### src/rtl/cdb_arbiter.sv
// cdb_arbiter
//   Arbitrates three functional units (0=ALU, 1=MUL, 2=LOAD) onto a single
//   common data bus. One requester is granted per cycle in round-robin order,
//   and the granted result is broadcast on the registered BC* outputs in the
//   following cycle.
//
// Ports
//   clk                  single clock, rising edge
//   RST                  synchronous active-high reset
//   req[2:0]             per-unit "result pending"
//   label0..2            result tag {station id + 1, slot}; 0 = no tag
//   data0..2             result value
//   gnt[2:0]             combinational one-hot grant (0 when idle or in RST)
//   BCEN                 registered broadcast enable
//   BClabel / BCdata     registered broadcast tag / value
//   tag_err              registered pulse: granted request carried label 0
//   bc_count[15:0]       registered count of broadcasts issued (wraps)
module cdb_arbiter #(
    parameter int DATA_W  = 32,
    parameter int LABEL_W = 4
) (
    input  logic               clk,
    input  logic               RST,
    input  logic [2:0]         req,
    input  logic [LABEL_W-1:0] label0,
    input  logic [LABEL_W-1:0] label1,
    input  logic [LABEL_W-1:0] label2,
    input  logic [DATA_W-1:0]  data0,
    input  logic [DATA_W-1:0]  data1,
    input  logic [DATA_W-1:0]  data2,
    output logic [2:0]         gnt,
    output logic               BCEN,
    output logic [LABEL_W-1:0] BClabel,
    output logic [DATA_W-1:0]  BCdata,
    output logic               tag_err,
    output logic [15:0]        bc_count
);

    logic [1:0]               rr_ptr_q, rr_ptr_d;
    logic                     bcen_q, bcen_d;
    logic [LABEL_W-1:0]       label_q, label_d;
    logic [DATA_W-1:0]        data_q, data_d;
    logic                     terr_q, terr_d;
    logic [15:0]              cnt_q, cnt_d;

    logic [2:0]               gnt_c;
    logic [1:0]               sel;
    logic                     found;
    logic [1:0]               ord [0:2];
    logic [2:0][LABEL_W-1:0]  lbl_arr;
    logic [2:0][DATA_W-1:0]   dat_arr;

    assign lbl_arr = {label2, label1, label0};
    assign dat_arr = {data2, data1, data0};

    // Search order rotated to start at the round-robin pointer. Pointer value
    // 3 never occurs; it falls back to the natural order.
    always_comb begin
        ord[0] = 2'd0;
        ord[1] = 2'd1;
        ord[2] = 2'd2;
        case (rr_ptr_q)
            2'd1: begin ord[0] = 2'd1; ord[1] = 2'd2; ord[2] = 2'd0; end
            2'd2: begin ord[0] = 2'd2; ord[1] = 2'd0; ord[2] = 2'd1; end
            default: ;
        endcase
    end

    // First requester in rotated order wins; reset suppresses every grant.
    always_comb begin
        gnt_c = '0;
        sel   = 2'd0;
        found = 1'b0;
        if (!RST) begin
            for (int k = 0; k < 3; k++) begin
                if (!found && req[ord[k]]) begin
                    gnt_c[ord[k]] = 1'b1;
                    sel           = ord[k];
                    found         = 1'b1;
                end
            end
        end
    end

    assign gnt = gnt_c;

    always_comb begin
        rr_ptr_d = rr_ptr_q;
        bcen_d   = 1'b0;
        label_d  = label_q;
        data_d   = data_q;
        terr_d   = 1'b0;
        cnt_d    = cnt_q;
        if (found) begin
            rr_ptr_d = (sel == 2'd2) ? 2'd0 : sel + 2'd1;
            if (lbl_arr[sel] != '0) begin
                bcen_d  = 1'b1;
                label_d = lbl_arr[sel];
                data_d  = dat_arr[sel];
                cnt_d   = cnt_q + 16'd1;
            end else begin
                // Untagged result is consumed but never broadcast.
                terr_d = 1'b1;
            end
        end
    end

    always_ff @(posedge clk) begin
        if (RST) begin
            rr_ptr_q <= 2'd0;
            bcen_q   <= 1'b0;
            label_q  <= '0;
            data_q   <= '0;
            terr_q   <= 1'b0;
            cnt_q    <= 16'd0;
        end else begin
            rr_ptr_q <= rr_ptr_d;
            bcen_q   <= bcen_d;
            label_q  <= label_d;
            data_q   <= data_d;
            terr_q   <= terr_d;
            cnt_q    <= cnt_d;
        end
    end

    assign BCEN     = bcen_q;
    assign BClabel  = label_q;
    assign BCdata   = data_q;
    assign tag_err  = terr_q;
    assign bc_count = cnt_q;

endmodule

### config.mk
export PLATFORM = ihp-sg13g2
export DESIGN_NAME = cdb_arbiter
export DESIGN_NICKNAME = d
export VERILOG_FILES = /design/src/rtl/cdb_arbiter.sv
export SDC_FILE = /design/constraint.sdc
export NUM_CORES = 1
export LEC_CHECK = 0
export BUFFER_PORTS_ARGS = -buffer_cell sg13g2_buf_2
export CELL_PAD_IN_SITES_DETAIL_PLACEMENT = 1
export CELL_PAD_IN_SITES_GLOBAL_PLACEMENT = 2
export CORE_MARGIN = 22
export CORE_UTILIZATION = 29
export DETAILED_ROUTE_END_ITERATION = 10
export GPL_TIMING_DRIVEN = 0
export PLACE_DENSITY_LB_ADDON = 0.1
export SETUP_SLACK_MARGIN = 0.5
export SYNTH_ARGS = -nofsm -noshare
export SYNTH_HDL_FRONTEND = slang
export SYNTH_SLANG_ARGS = --single-unit
### constraint.sdc
create_clock -name clk -period 1.73 [get_ports clk]
set_input_delay 0.0865 -clock clk [delete_from_list [all_inputs] [get_ports clk]]
set_output_delay 0.0865 -clock clk [all_outputs]
set_load 0.03 [all_outputs]
# == Yosys cells after proc, flatten, opt, wreduce, memory -nomap -nowiden ==
# Cells that the tools add are included.
# word_totals
reg_bits,56
inputBits,113
output_inout_bits,57
elab_cells,67
# classes
add_sub_neg,2
order_cmp,7
n_eq_ne,3
mux,36
bitwise_logic,3
reduce_logical,10
# op_table
cell,n
$bmux 32 s2,1
$mux 32,1
$mux 3,6
$add 16x1->16 const B,1
$mux 1,14
$lt 2x3->1 const B,4
$pmux 6 s2,1
$mux 2,5
$bmux 4 s2,1
$bmux 1 s2,3
$demux 1 s2,3
$ge 2x1->1 const B,3
$or 3x3->3,2
$logic_and 1x1->1,5
$eq 2x2->1 const B,2
$mux 4,1
$reduce_bool 4->1,1
$add 2x1->2 const B,1
$eq 2x1->1 const B,1
$logic_not 1->1,2
$reduce_and 2->1,1
$reduce_or 2->1,1
$not 1->1,1

# == Depth between registers and ports, before layout ==
# Gate-level depths: netlist of run 1.
# depth
depth_word,18
ltp_mapped,12
mapped_depth_nobuf,7

# == Worst setup path after synthesis of run 1 ==
# No wires, ideal clock.
# synth_timing
path_type,reg-to-reg
start,reg rr_ptr_q[1]
end,reg data_q[10] (netlist: BCdata[10])
setup_time_ps,118
t_arrival_ps,1530
t_required_ps,1612
path_slack_ps,83
path_stages_with_launch,13
n_path_buf,5
period_less_slack_ps,1647
cell_sequence,dfrbpq_1 > buf_8 > a21o_1 > a221oi_1 > buf_4 > mux2_1 > mux2_1 > nor4_2 > buf_8 > nor2b_2 > buf_8 > buf_16 > mux2_1
# synth_between
elab_chain_cells,18
elab_cells_between_ends,29
classes_between,eq/ne: 2; mux: 21; reduce/logical: 6
# synth_lines
element,line,rtl
from (decl),39,"logic [1:0] rr_ptr_q, rr_ptr_d;"
from (signal assigned),117,rr_ptr_q <= rr_ptr_d;
$eq 2x2->1 or $eq 2x1->1 (tied branches),62,case (rr_ptr_q)
$pmux 6 s2 *,62,
$bmux 1 s2,76,if (!found && req[ord[k]]) begin
$mux 1 (implied by the code),76,
$mux 1,76,
$mux 1,74,if (!RST) begin
$logic_not 1->1,76,
$logic_and 1x1->1,76,
(+2 left out),-,
$logic_not 1->1,76,
$logic_and 1x1->1,76,
$mux 2,76,
$mux 2,74,
$bmux 4 s2,96,if (lbl_arr[sel] != '0) begin
$mux 4 (implied by the code),96,
$reduce_bool 4->1,96,
$reduce_and 2->1 (no line),-,
to (signal assigned),120,data_q <= data_d;
to (decl),42,"logic [DATA_W-1:0] data_q, data_d;"
# Mark *: on every way between the ends. The rest lies on a longest branch, timed or not. The select of a mux whose other input is x is not followed.
# A chain may end at the register's enable or synchronous reset.

# == Final worst setup path of run 1 ==
# layout_timing
start,reg rr_ptr_q[1]
end,out gnt[0]
# layout_between
elab_chain_cells,14
elab_cells_between_ends,40
classes_between,order compare: 6; eq/ne: 2; mux: 23; bitwise: 2; reduce/logical: 7
# layout_lines
element,line,rtl
$eq 2x2->1 or $eq 2x1->1 (tied branches),62,
$pmux 6 s2 *,62,
$lt 2x3->1 (implied by the code) (tied with other cells),77,gnt_c[ord[k]] = 1'b1;
$logic_and 1x1->1 (implied by the code) or $mux 1 (tied branches),"77, 76",
$mux 1 (on tied branches),"77, 76",
$demux 1 s2 or $mux 1 (tied branches),"77, 74",
$mux 3 or $logic_not 1->1 (tied branches),76,
$mux 3 or $logic_and 1x1->1 (tied branches),"74, 76",
$or 3x3->3 (no line) or $mux 1 (tied branches),-,
$mux 3 or $mux 1 (tied branches),"76, 74",
$mux 3 or $logic_not 1->1 (tied branches),"74, 76",
$or 3x3->3 (no line) or $logic_and 1x1->1 (tied branches),-,
$mux 3 *,76,
$mux 3 *,74,
to (decl),31,"output logic [2:0] gnt,"
# Marked as above.

==> run_summary.xml, run 1 <==
<?xml version="1.0" encoding="UTF-8"?>
<metrics>
  <group name="power">
    <metric name="power.density" unit="nW/um^2">348</metric>
    <metric name="design_power_total" unit="mW">3.46</metric>
    <metric name="vdd_ir_drop_max" unit="uV">5430</metric>
    <metric name="p_leak" unit="nW">778</metric>
  </group>
  <group name="flow_run">
    <metric name="max_cap_violations" unit="">0</metric>
  </group>
  <group name="worst_hold_path">
    <metric name="worstHoldPathType" unit="">in2reg</metric>
    <metric name="hold_depth" unit="">4</metric>
    <metric name="hold_start" unit="">req[0]</metric>
  </group>
  <group name="critical_path">
    <metric name="rrSetupSlack" unit="ps">-270</metric>
    <metric name="worstSetupStartpoint" unit="">rr_ptr_q[1]</metric>
    <metric name="worst-setup-path-type" unit="">reg2out</metric>
    <metric name="most_frequent_cp_cell" unit="">sg13g2_buf_2</metric>
    <metric name="critPathSlowestCell" unit="">sg13g2_dfrbpq_2</metric>
    <metric name="cp_cell_sequence" unit="">buf_8, buf_8, nand2b_2, buf_2, buf_2, buf_2, buf_1, buf_1, buf_1, buf_1, buf_2, buf_2, buf_2, buf_2, buf_2, buf_2, buf_2, buf_2, nor2_2, nor4_2, buf_2</metric>
    <metric name="crit_arrival" unit="ps">1960</metric>
    <metric name="worst-path-max-fanout" unit="">3</metric>
    <metric name="cpPeakStageDelay" unit="ps">190</metric>
    <metric name="start_kind" unit="">register</metric>
    <metric name="origin_of_the_critical_flop_to_flop_path" unit="">rr_ptr_q[1]</metric>
    <metric name="r2r.worst_path.cells" unit="">16</metric>
    <metric name="crit_required" unit="ps">1640</metric>
    <metric name="worstSetupEndpointType" unit="">output port</metric>
  </group>
  <group name="floorplanning">
    <metric name="io_pins" unit="">170</metric>
    <metric name="die_width" unit="um">194</metric>
    <metric name="tap_cells" unit="">0</metric>
    <metric name="core_area" unit="um^2">22000</metric>
    <metric name="placement_rows" unit="">39</metric>
    <metric name="initial_core_util" unit="%">29.5</metric>
    <metric name="fp.dieArea" unit="um^2">37500</metric>
    <metric name="vertical_die_dimension" unit="um">194</metric>
  </group>
  <group name="routing">
    <metric name="first_iter_violations" unit="">140</metric>
    <metric name="routed-wl-metal4" unit="um">158</metric>
    <metric name="first_pass_iters" unit="">4</metric>
    <metric name="detailed_route_vias_per_instance" unit="">5.11</metric>
    <metric name="remaining_drc_errors" unit="">0</metric>
    <metric name="vias" unit="">3244</metric>
    <metric name="metal2_wire_length" unit="um">10400</metric>
    <metric name="totalWireLength" unit="um">19000</metric>
    <metric name="drt.antenna.violating_nets" unit="">0</metric>
    <metric name="wl_per_cell" unit="um">30.0</metric>
    <metric name="metal3_length" unit="um">8490</metric>
  </group>
  <group name="sta">
    <metric name="rsz0062_at_grt" unit="">yes</metric>
    <metric name="worst_clock_skew" unit="ps">4.47</metric>
    <metric name="slew_headroom" unit="%">87.0</metric>
    <metric name="worstMarginPinSlew" unit="ps">325</metric>
    <metric name="report.final.hold_viol_count" unit="">0</metric>
    <metric name="max_clock_freq" unit="MHz">488</metric>
    <metric name="min_period" unit="ps">2050</metric>
    <metric name="setup_slack" unit="ps">-320</metric>
    <metric name="min_period_over_period" unit="%">118</metric>
    <metric name="final-setup-viol-count" unit="">55</metric>
    <metric name="drv_slew" unit="">0</metric>
    <metric name="fanout_violations" unit="">0</metric>
  </group>
  <group name="final_layout">
    <metric name="register_area" unit="um^2">2750</metric>
    <metric name="fin_area" unit="um^2">9950</metric>
    <metric name="multi_input_comb_area" unit="um^2">3380</metric>
    <metric name="area_delta_synth_final" unit="%">53.0</metric>
    <metric name="finalNetCount" unit="">750</metric>
    <metric name="n_fill_cell" unit="">1524</metric>
    <metric name="n_antenna_cell" unit="">0</metric>
    <metric name="final_layout_size_suffix_gt1_share" unit="%">38.0</metric>
  </group>
  <group name="clock_tree">
    <metric name="path_clk_slew" unit="ps">40</metric>
    <metric name="clkLatencyLatePin" unit="ps">180</metric>
    <metric name="cts_num_sinks" unit="">56</metric>
    <metric name="cts_tree" unit="">built</metric>
    <metric name="cts_root_buffer" unit="">sg13g2_buf_8</metric>
    <metric name="clk_path_buf_depth" unit="">2</metric>
    <metric name="cts_buffers" unit="">9</metric>
    <metric name="hold_buffers" unit="">0</metric>
    <metric name="number_of_levels_in_the_clock_h_tree" unit="">3</metric>
  </group>
  <group name="global_route">
    <metric name="grt_pass1_vias" unit="">3767</metric>
    <metric name="antenna_found_initial" unit="">0</metric>
    <metric name="grt_max_degree" unit="">9</metric>
    <metric name="grt_pass1_wl" unit="um">27400</metric>
    <metric name="grt.total_usage" unit="%">6.71</metric>
    <metric name="grt_overflow_total" unit="">0</metric>
  </group>
  <group name="place">
    <metric name="port_buffers" unit="">167</metric>
    <metric name="postPlaceCellArea" unit="um^2">8580</metric>
    <metric name="gp_routability_congestion" unit="">0.606</metric>
    <metric name="dp.final_hpwl" unit="um">15000</metric>
  </group>
  <group name="yosys">
    <metric name="synth_top_area_cell" unit="">sg13g2_dfrbpq_1</metric>
    <metric name="seq_area_frac_synth" unit="%">42.2</metric>
    <metric name="synth_cell_type_count" unit="">30</metric>
    <metric name="synthCells" unit="">340</metric>
    <metric name="yosysWarningCount" unit="">1</metric>
    <metric name="yosys_most_used_dff" unit="">sg13g2_dfrbpq_1</metric>
    <metric name="syn-mean-instance-area" unit="um^2">19.1</metric>
    <metric name="synthDominantCellAreaShare" unit="%">42.2</metric>
    <metric name="synth_area_leaders" unit="">sg13g2_dfrbpq_1, sg13g2_mux2_1, sg13g2_nor2b_1</metric>
    <metric name="syn_area" unit="um^2">6500</metric>
    <metric name="synth-seq-cells" unit="">56</metric>
  </group>
  <group name="status">
    <metric name="status" unit="">finished, violations left</metric>
    <metric name="violations" unit="">setup timing</metric>
  </group>
</metrics>
[power breakdown]
group | internal (mW) | switching, mW
Clock | 0.384 | 0.321
Sequential | 1.89 | 0.0393
Combinational | 0.476 | 0.351
Total | 2.75 | 0.712
[critical path, delay by kind of cell, from the launching register on]
family                 cells  cell delay, ps
buffers and inverters     18            1340
DFF                        1             190
and+or+nand+nor            3             260
[path summary, 6_finish.rpt]
path	to
min reg2reg	BClabel[1]
max reg2reg	BCdata[26]
min	rr_ptr_q[1]
max	gnt[0]
[layout make-up]
| cell class | count | area share [%] |
|---|---|---|
| clock buffers | 9 | 2.13 |
| inverters | 5 | 0.401 |
| flip-flops and latches | 56 | 27.6 |
| multi-input cells | 252 | 34.0 |
| plain buffers | 26 | 5.23 |
| tie cells | 56 | 4.09 |
| repair buffers | 231 | 26.6 |
[repair_timing]
action | 4_1_cts | 5_1_grt
pin swaps | 9 | 13
setup buffers | 31 | 10
resized for setup | 59 | 45
endpoints found under the setup margin | 56 | 57
[cell usage after synthesis, types with 4 or more instances]
cell               n
sg13g2_mux2_1    110
sg13g2_dfrbpq_1   56
sg13g2_nor2b_1    39
sg13g2_nor2_1     17
sg13g2_o21ai_1    17
sg13g2_buf_1      14
sg13g2_a21oi_1    12
sg13g2_nand2_1    10
sg13g2_or3_1      10
sg13g2_nand3_1     8
sg13g2_and2_1      6
sg13g2_nand2b_1    6
sg13g2_inv_1       5
sg13g2_buf_4       4
sg13g2_buf_8       4
[cell families (layout without fill, tap and decap cells)]
group           count (synthesis)  count (layout)  share of synthesized area (%)
buf+inv                        31             271                           6.56
compound gates                 32              32                           4.63
mux                           110             110                           30.7
simple gates                  110             110                           15.8
other cells                     1              56                          0.112
flops                          56              56                           42.2
[stage by stage]
stage               util (%)  instances  setup TNS (ps)  hold WS (ps)  worst slack (ps)
floorplan                  -        395               0           215              82.5
global placement        38.2        562           -3190           293             -91.3
detailed placement      39.0        585          -39090           309              -862
CTS                     43.2        625           -8670           118              -213
global route            45.2        635          -16940           134              -441
finish                  45.2        635          -12250           140              -320
[metal layers]
layer | vias to the layer above | share of wire (%) | track usage, %
Metal1 | 1777 | - | -
Metal2 | 1443 | 55 | 16.3
Metal3 | 24 | 45 | 11.1
Metal4 | 0 | 0.83 | 0
Metal5 | - | 0 | 0
[sequential cells by signal, summed over array words and instances, names as in the netlist]
| name | cells |
|---|---|
| BCEN | 1 |
| rr_ptr_q | 2 |
| BClabel | 4 |
| bc_count | 16 |
| BCdata | 32 |
| tag_err | 1 |
[cell usage in the layout (no fill, tap or decap), types with 2 or more instances in the layout]
cell             count
sg13g2_buf_1        42
sg13g2_nor3_1        2
sg13g2_buf_16       19
sg13g2_and2_1        6
sg13g2_nor2b_1      38
sg13g2_o21ai_1      17
sg13g2_nor2b_2       2
sg13g2_buf_8        23
sg13g2_nor2_2        6
sg13g2_or3_1        10
sg13g2_mux2_1      109
sg13g2_nor2_1       12
sg13g2_a21oi_2       3
sg13g2_inv_1         4
sg13g2_a21oi_1       9
sg13g2_nand4_1       3
sg13g2_buf_2       179
sg13g2_nand3_1       8
sg13g2_nor4_2        2
sg13g2_nand2_1      10
sg13g2_and3_1        3
sg13g2_dfrbpq_1     55
sg13g2_buf_4         3
sg13g2_nand2b_1      5
sg13g2_tiehi        56
Note: power is estimated with default switching activity, not from simulation.
==> run 2, diff against run 1 <==
--- a/config.mk
+++ b/config.mk
@@ -9,7 +9,7 @@
 export CELL_PAD_IN_SITES_DETAIL_PLACEMENT = 1
 export CELL_PAD_IN_SITES_GLOBAL_PLACEMENT = 2
 export CORE_MARGIN = 22
-export CORE_UTILIZATION = 29
+export CORE_UTILIZATION = 32
 export DETAILED_ROUTE_END_ITERATION = 10
 export GPL_TIMING_DRIVEN = 0
 export PLACE_DENSITY_LB_ADDON = 0.1
==> constraint.sdc (replaced) <==
create_clock -name clk -period 2.3 [get_ports clk]
set_input_delay 0.115 -clock clk [delete_from_list [all_inputs] [get_ports clk]]
set_output_delay 0.115 -clock clk [all_outputs]
set_load 0.03 [all_outputs]
==> run 2 against run 1 <==
Against the previous run: the flow now finishes without violations; clock-buffer cell count unchanged; worst hold slack improved by 21 ps; wire length decreased by 5.5%; flip-flop and latch count unchanged; sequential share of layout area increased by 1.7 points; setup slack improved by 690 ps; non-clock buffer count decreased by 23; critical endpoint is now BCdata[24]; cell count decreased by 3.6%.
==> run_summary.xml, run 2 (synthesized netlist as in run 1, its figures left out) <==
<?xml version="1.0" encoding="UTF-8"?>
<metrics>
  <group name="floorplanning">
    <metric name="initial_core_util" unit="%">32.7</metric>
    <metric name="io_pins" unit="">170</metric>
    <metric name="vertical_die_dimension" unit="um">187</metric>
    <metric name="fp.dieArea" unit="um^2">34800</metric>
    <metric name="tap_cells" unit="">0</metric>
    <metric name="core_area" unit="um^2">19900</metric>
    <metric name="die_width" unit="um">187</metric>
    <metric name="placement_rows" unit="">37</metric>
  </group>
  <group name="worst_hold_path">
    <metric name="worstHoldPathType" unit="">in2reg</metric>
    <metric name="hold_depth" unit="">4</metric>
    <metric name="hold_start" unit="">req[0]</metric>
    <metric name="timing.hold.worst_endpoint" unit="">rr_ptr_q[1]</metric>
  </group>
  <group name="global_route">
    <metric name="grt_busiest_layer" unit="">Metal2</metric>
    <metric name="gr-usage-metal4" unit="%">0</metric>
    <metric name="grt_overflow_total" unit="">0</metric>
    <metric name="grt_pass1_wl" unit="um">25800</metric>
    <metric name="grt_pass1_vias" unit="">3571</metric>
    <metric name="grtUsagemetal3" unit="%">11.3</metric>
    <metric name="antenna_found_initial" unit="">0</metric>
    <metric name="grt_max_degree" unit="">9</metric>
    <metric name="grt_util_metal2" unit="%">16.9</metric>
    <metric name="grt.total_usage" unit="%">6.89</metric>
  </group>
  <group name="routing">
    <metric name="routed-wl-metal4" unit="um">4</metric>
    <metric name="metal2_wire_length" unit="um">9960</metric>
    <metric name="vias" unit="">3034</metric>
    <metric name="first_pass_iters" unit="">4</metric>
    <metric name="first_iter_violations" unit="">90</metric>
    <metric name="detailed_route_vias_per_instance" unit="">4.96</metric>
    <metric name="metal3_length" unit="um">8030</metric>
    <metric name="wl_per_cell" unit="um">29.4</metric>
    <metric name="drt.antenna.violating_nets" unit="">0</metric>
    <metric name="remaining_drc_errors" unit="">0</metric>
    <metric name="totalWireLength" unit="um">18000</metric>
  </group>
  <group name="final_layout">
    <metric name="final_layout_size_suffix_gt1_share" unit="%">33.3</metric>
    <metric name="n_fill_cell" unit="">1357</metric>
    <metric name="most_frequent_standard_cell_in_the_layout_excluding_fill_and_tap_cells" unit="">sg13g2_buf_2</metric>
    <metric name="area_delta_synth_final" unit="%">43.9</metric>
    <metric name="layout.cells.most_common_list" unit="">sg13g2_buf_2, sg13g2_mux2_1, sg13g2_dfrbpq_1, sg13g2_tiehi, sg13g2_buf_1</metric>
    <metric name="n_antenna_cell" unit="">0</metric>
    <metric name="largest_register_ffs" unit="">32</metric>
    <metric name="finalNetCount" unit="">727</metric>
    <metric name="fin_util" unit="%">47.1</metric>
  </group>
  <group name="clock_tree">
    <metric name="path_clk_slew" unit="ps">30</metric>
    <metric name="number_of_levels_in_the_clock_h_tree" unit="">3</metric>
    <metric name="cts_root_buffer" unit="">sg13g2_buf_8</metric>
    <metric name="cts_tree" unit="">built</metric>
    <metric name="cts_num_sinks" unit="">56</metric>
    <metric name="cts_buffers" unit="">9</metric>
    <metric name="clkLatencyLatePin" unit="ps">180</metric>
    <metric name="clk_path_buf_depth" unit="">2</metric>
  </group>
  <group name="sta">
    <metric name="min_period_over_period" unit="%">83.9</metric>
    <metric name="rsz0062_at_grt" unit="">yes</metric>
    <metric name="worstMarginPinSlew" unit="ps">311</metric>
    <metric name="max_clock_freq" unit="MHz">518</metric>
    <metric name="fin_worst_hold_slack" unit="ps">160</metric>
    <metric name="slew_headroom" unit="%">87.6</metric>
    <metric name="report.final.hold_viol_count" unit="">0</metric>
    <metric name="final-setup-viol-count" unit="">0</metric>
    <metric name="min_period" unit="ps">1930</metric>
    <metric name="drv_slew" unit="">0</metric>
    <metric name="fanout_violations" unit="">0</metric>
    <metric name="worst_clock_skew" unit="ps">1.54</metric>
    <metric name="final.setup.tns" unit="ps">0</metric>
  </group>
  <group name="critical_path">
    <metric name="end_of_the_worst_register_to_register_path" unit="">BCdata[24]</metric>
    <metric name="worst-setup-path-type" unit="">reg2reg</metric>
    <metric name="rrSetupSlack" unit="ps">370</metric>
    <metric name="crit_arrival" unit="ps">1990</metric>
    <metric name="worst-path-max-fanout" unit="">8</metric>
    <metric name="origin_of_the_critical_flop_to_flop_path" unit="">rr_ptr_q[1]</metric>
    <metric name="start_kind" unit="">register</metric>
    <metric name="crit_required" unit="ps">2360</metric>
    <metric name="r2r.worst_path.cells" unit="">15</metric>
    <metric name="worstSetupEndpointType" unit="">register</metric>
  </group>
  <group name="place">
    <metric name="gp_routability_congestion" unit="">0.579</metric>
    <metric name="port_buffers" unit="">167</metric>
    <metric name="dp.final_hpwl" unit="um">15200</metric>
  </group>
  <group name="flow_run">
    <metric name="max_cap_violations" unit="">0</metric>
  </group>
  <group name="status">
    <metric name="status" unit="">finished clean</metric>
  </group>
  <group name="power">
    <metric name="p_leak" unit="nW">676</metric>
    <metric name="vdd_ir_drop_max" unit="uV">2460</metric>
    <metric name="power.density" unit="nW/um^2">272</metric>
  </group>
</metrics>
## run 2: cell count changes in the layout (fill, tap and decap cells not counted), sizes merged
cell / before / now
buf: 266 / 243
## run 2: where the power goes
part	switching (mW)	internal [mW]	total (mW)
Sequential	0.0287	1.42	1.45
Clock	0.234	0.288	0.523
Combinational	0.250	0.321	0.571
## run 2: area by class of cell
class / instances / area (um^2) / share of cell area, %
Multi-Input combinational cell: 252 / 3330 / 35.6
Sequential cell: 56 / 2740 / 29.3
Timing Repair Buffer: 208 / 2170 / 23.2
Buffer: 26 / 466 / 4.98
Tie cell: 56 / 406 / 4.34
Clock buffer: 9 / 212 / 2.27
Inverter: 5 / 27.2 / 0.291
## run 2: metal layers
metal	part of all wire, %	vias to the layer above
Metal4	0.022	0
Metal1	-	1727
Metal5	0	-
Metal3	45	4
Metal2	55	1303
## run 2: repair_timing
item / 4_1_cts / 5_1_grt
setup endpoints to repair: 55 / 54
setup buffers: 14 / 4
hold buffers: 0 / 0
gates resized for setup: 37 / 2
pin swaps: 9 / 5
## run 2: stage by stage
stage,power (mW),std cells,instance area [um^2],setup slack [ps]
3_3_place_gp,1.96,562,8420,496
5_1_grt,2.65,612,9360,274
6_report,2.54,612,9360,369
3_5_place_dp,1.99,585,8580,-356
2_1_floorplan,1.78,395,6900,653
4_1_cts,2.57,608,9280,343
## run 2: worst max-delay path by stage
stage | start | end | slack [ps] | cells after the start
2_1_floorplan | rr_ptr_q[1] | BCdata[0] | 650 | 12
3_3_place_gp | rr_ptr_q[1] | BCdata[16] | 500 | 12
3_5_place_dp | req[0] | BCdata[14] | -360 | 16
4_1_cts | rr_ptr_q[1] | BCdata[24] | 340 | 15
5_1_grt | rr_ptr_q[1] | BCdata[0] | 270 | 15
6_report | rr_ptr_q[1] | BCdata[24] | 370 | 15
## run 2: critical path, cell delays in order, from the launching register on
cell and delay [ps]:
sg13g2_dfrbpq_1 180, sg13g2_buf_8 80, sg13g2_a21o_1 100, sg13g2_a221oi_1 130, sg13g2_buf_4 140, sg13g2_buf_16 80
sg13g2_mux2_1 150, sg13g2_mux2_2 160, sg13g2_nor4_2 190, sg13g2_buf_8 120, sg13g2_buf_16 70, sg13g2_nor2b_2 30
sg13g2_buf_8 90, sg13g2_buf_16 80, sg13g2_buf_16 70, sg13g2_mux2_1 130
==> run 3, diff against run 2 <==
==> constraint.sdc (replaced) <==
create_clock -name clk -period 1.97 [get_ports clk]
set_input_delay 0.0985 -clock clk [delete_from_list [all_inputs] [get_ports clk]]
set_output_delay 0.0985 -clock clk [all_outputs]
set_load 0.03 [all_outputs]
==> run 3 against run 2 <==
Against the previous run: core utilization grew 0.22 points; global-route usage grew 0.13 points; largest power group unchanged; largest cell class unchanged; highest routed layer unchanged; via count grew 1.4%; setup slack lost 360 ps.
==> run_summary.xml, run 3 (synthesized netlist as in run 1, its figures left out) <==
<?xml version="1.0" encoding="UTF-8"?>
<metrics>
  <group name="global_route">
    <metric name="grt_overflow_total" unit="">0</metric>
    <metric name="antenna_found_initial" unit="">0</metric>
    <metric name="grt.total_usage" unit="%">7.02</metric>
    <metric name="grt_max_degree" unit="">9</metric>
    <metric name="grt_pass1_vias" unit="">3556</metric>
    <metric name="grt_pass1_wl" unit="um">26200</metric>
  </group>
  <group name="sta">
    <metric name="drv_slew" unit="">0</metric>
    <metric name="rsz0062_at_grt" unit="">yes</metric>
    <metric name="report.final.hold_viol_count" unit="">0</metric>
    <metric name="min_period_over_period" unit="%">99.5</metric>
    <metric name="worst_clock_skew" unit="ps">2.65</metric>
    <metric name="setup_slack" unit="ps">10.6</metric>
    <metric name="slew_headroom" unit="%">86.4</metric>
    <metric name="final-setup-viol-count" unit="">0</metric>
    <metric name="fin_worst_hold_slack" unit="ps">112</metric>
    <metric name="max_clock_freq" unit="MHz">510</metric>
    <metric name="min_period" unit="ps">1960</metric>
    <metric name="worstMarginPinSlew" unit="ps">341</metric>
    <metric name="fanout_violations" unit="">0</metric>
  </group>
  <group name="critical_path">
    <metric name="cpPeakStageDelay" unit="ps">190</metric>
    <metric name="crit_buf_inv" unit="">8</metric>
    <metric name="crit_required" unit="ps">2030</metric>
    <metric name="worst-setup-path-type" unit="">reg2reg</metric>
    <metric name="critPathSlowestCell" unit="">sg13g2_dfrbpq_2</metric>
    <metric name="kind_of_cell_with_the_highest_combined_delay_on_the_critical_path" unit="">buffers and inverters</metric>
    <metric name="worstSetupEndpointType" unit="">register</metric>
    <metric name="worst-path-max-fanout" unit="">8</metric>
    <metric name="cp_cell_sequence" unit="">buf_8, a21o_1, a221oi_1, buf_4, buf_16, mux2_1, mux2_2, nor4_2, buf_8, buf_16, nor2b_2, buf_8, buf_16, buf_16, mux2_1</metric>
    <metric name="most_frequent_cp_cell" unit="">sg13g2_buf_16</metric>
    <metric name="start_kind" unit="">register</metric>
    <metric name="crit_arrival" unit="ps">2020</metric>
  </group>
  <group name="power">
    <metric name="power.density" unit="nW/um^2">316</metric>
    <metric name="comb_power_share" unit="%">22.6</metric>
    <metric name="clkPwrFrac" unit="%">20.5</metric>
    <metric name="vdd_ir_drop_max" unit="uV">3550</metric>
    <metric name="power_switching" unit="mW">0.599</metric>
    <metric name="p_seq_share" unit="%">56.9</metric>
    <metric name="design_internal_power" unit="mW">2.37</metric>
    <metric name="p_leak" unit="nW">671</metric>
    <metric name="power.share.switching" unit="%">20.2</metric>
  </group>
  <group name="clock_tree">
    <metric name="cts_buffers" unit="">9</metric>
    <metric name="clkLatencyLatePin" unit="ps">180</metric>
    <metric name="cts_root_buffer" unit="">sg13g2_buf_8</metric>
    <metric name="path_clk_slew" unit="ps">30</metric>
    <metric name="clk_path_buf_depth" unit="">2</metric>
    <metric name="number_of_levels_in_the_clock_h_tree" unit="">3</metric>
    <metric name="cts_num_sinks" unit="">56</metric>
    <metric name="cts_tree" unit="">built</metric>
  </group>
  <group name="final_layout">
    <metric name="layout.cells.most_common_list" unit="">sg13g2_buf_2, sg13g2_mux2_1, sg13g2_tiehi</metric>
    <metric name="finalNetCount" unit="">730</metric>
    <metric name="register_area" unit="um^2">2750</metric>
    <metric name="largest_register_ffs" unit="">32</metric>
    <metric name="area_delta_synth_final" unit="%">44.6</metric>
    <metric name="final_layout_size_suffix_gt1_share" unit="%">35.1</metric>
    <metric name="multi_input_comb_area" unit="um^2">3340</metric>
    <metric name="n_antenna_cell" unit="">0</metric>
    <metric name="n_fill_cell" unit="">1368</metric>
    <metric name="most_frequent_standard_cell_in_the_layout_excluding_fill_and_tap_cells" unit="">sg13g2_buf_2</metric>
  </group>
  <group name="floorplanning">
    <metric name="fp.dieArea" unit="um^2">34800</metric>
    <metric name="die_width" unit="um">187</metric>
    <metric name="placement_rows" unit="">37</metric>
    <metric name="io_pins" unit="">170</metric>
    <metric name="core_area" unit="um^2">19900</metric>
    <metric name="initial_core_util" unit="%">32.7</metric>
    <metric name="tap_cells" unit="">0</metric>
    <metric name="vertical_die_dimension" unit="um">187</metric>
  </group>
  <group name="routing">
    <metric name="wl_per_cell" unit="um">29.7</metric>
    <metric name="vias" unit="">3077</metric>
    <metric name="first_iter_violations" unit="">111</metric>
    <metric name="drt.antenna.violating_nets" unit="">0</metric>
    <metric name="detailed_route_vias_per_instance" unit="">5.00</metric>
    <metric name="remaining_drc_errors" unit="">0</metric>
    <metric name="totalWireLength" unit="um">18300</metric>
    <metric name="first_pass_iters" unit="">4</metric>
  </group>
  <group name="place">
    <metric name="gp_routability_congestion" unit="">0.566</metric>
    <metric name="dp.final_hpwl" unit="um">15200</metric>
    <metric name="pre_cts_ws" unit="ps">-655</metric>
    <metric name="port_buffers" unit="">167</metric>
  </group>
  <group name="worst_hold_path">
    <metric name="worstHoldPathType" unit="">in2reg</metric>
  </group>
  <group name="status">
    <metric name="status" unit="">finished clean</metric>
  </group>
  <group name="flow_run">
    <metric name="max_cap_violations" unit="">0</metric>
  </group>
</metrics>
run 3: cell count changes in the layout (fill, tap and decap cells not counted), sizes merged:
| cell | change |
|---|---|
| buf | +3 |
run 3: path summary, 6_finish.rpt:
path | from | end | slack [ps] | cells after the start
worst min register to register | BClabel[2] | BClabel[2] | 320 | 2
worst max register to register | rr_ptr_q[1] | BCdata[8] | 10 | 15
worst max-delay path | rr_ptr_q[1] | BCdata[8] | 10 | 15
worst min-delay path | req[0] | rr_ptr_q[0] | 110 | 3
run 3: cell type report:
| cell class | instances | share of cell area (%) |
|---|---|---|
| clock buffers | 9 | 2.26 |
| plain buffers | 26 | 4.90 |
| repair buffers | 211 | 23.5 |
| flip-flops and latches | 56 | 29.2 |
| multi-input cells | 252 | 35.6 |
| inverters | 5 | 0.290 |
| tie cells | 56 | 4.32 |
run 3: metrics by stage:
step                      TNS [ps]  utilization [%]  area (um^2)  instances  total power, mW
after CTS                    -4.94             46.5         9230        607             3.00
after detailed placement    -27590             43.2         8580        585             2.32
final                            0             47.3         9400        615             2.97
after global placement           0             42.3         8420        562             2.29
after global routing         -2190             47.3         9400        615             3.09
after floorplan                  0                -         6900        395             2.08
run 3: worst min-delay path, stage by stage:
cell and delay, ps:
sg13g2_buf_8 60, sg13g2_nand3_1 40, sg13g2_a21oi_1 50
run 3: routing by layer:
metal,wire (um),track usage (%)
Metal5,0,0
Metal4,20,0
Metal2,10300,17.6
Metal3,7890,11.2
run 3: what timing repair did:
action	4_1_cts	5_1_grt
hold buffers	0	0
setup buffers	13	8
pin swaps	7	5
resized for setup	40	15
endpoints found under the hold margin	0	0
setup endpoints to repair	56	55
run 3: power by group through the flow:
stage / Clock [mW] / Sequential [mW] / Combinational (mW)
final: 0.608 / 1.69 / 0.670
after global routing: 0.673 / 1.70 / 0.722
after CTS: 0.642 / 1.69 / 0.663
after detailed placement: 0 / 1.71 / 0.614
after global placement: 0 / 1.70 / 0.592
after floorplan: 0 / 1.79 / 0.299
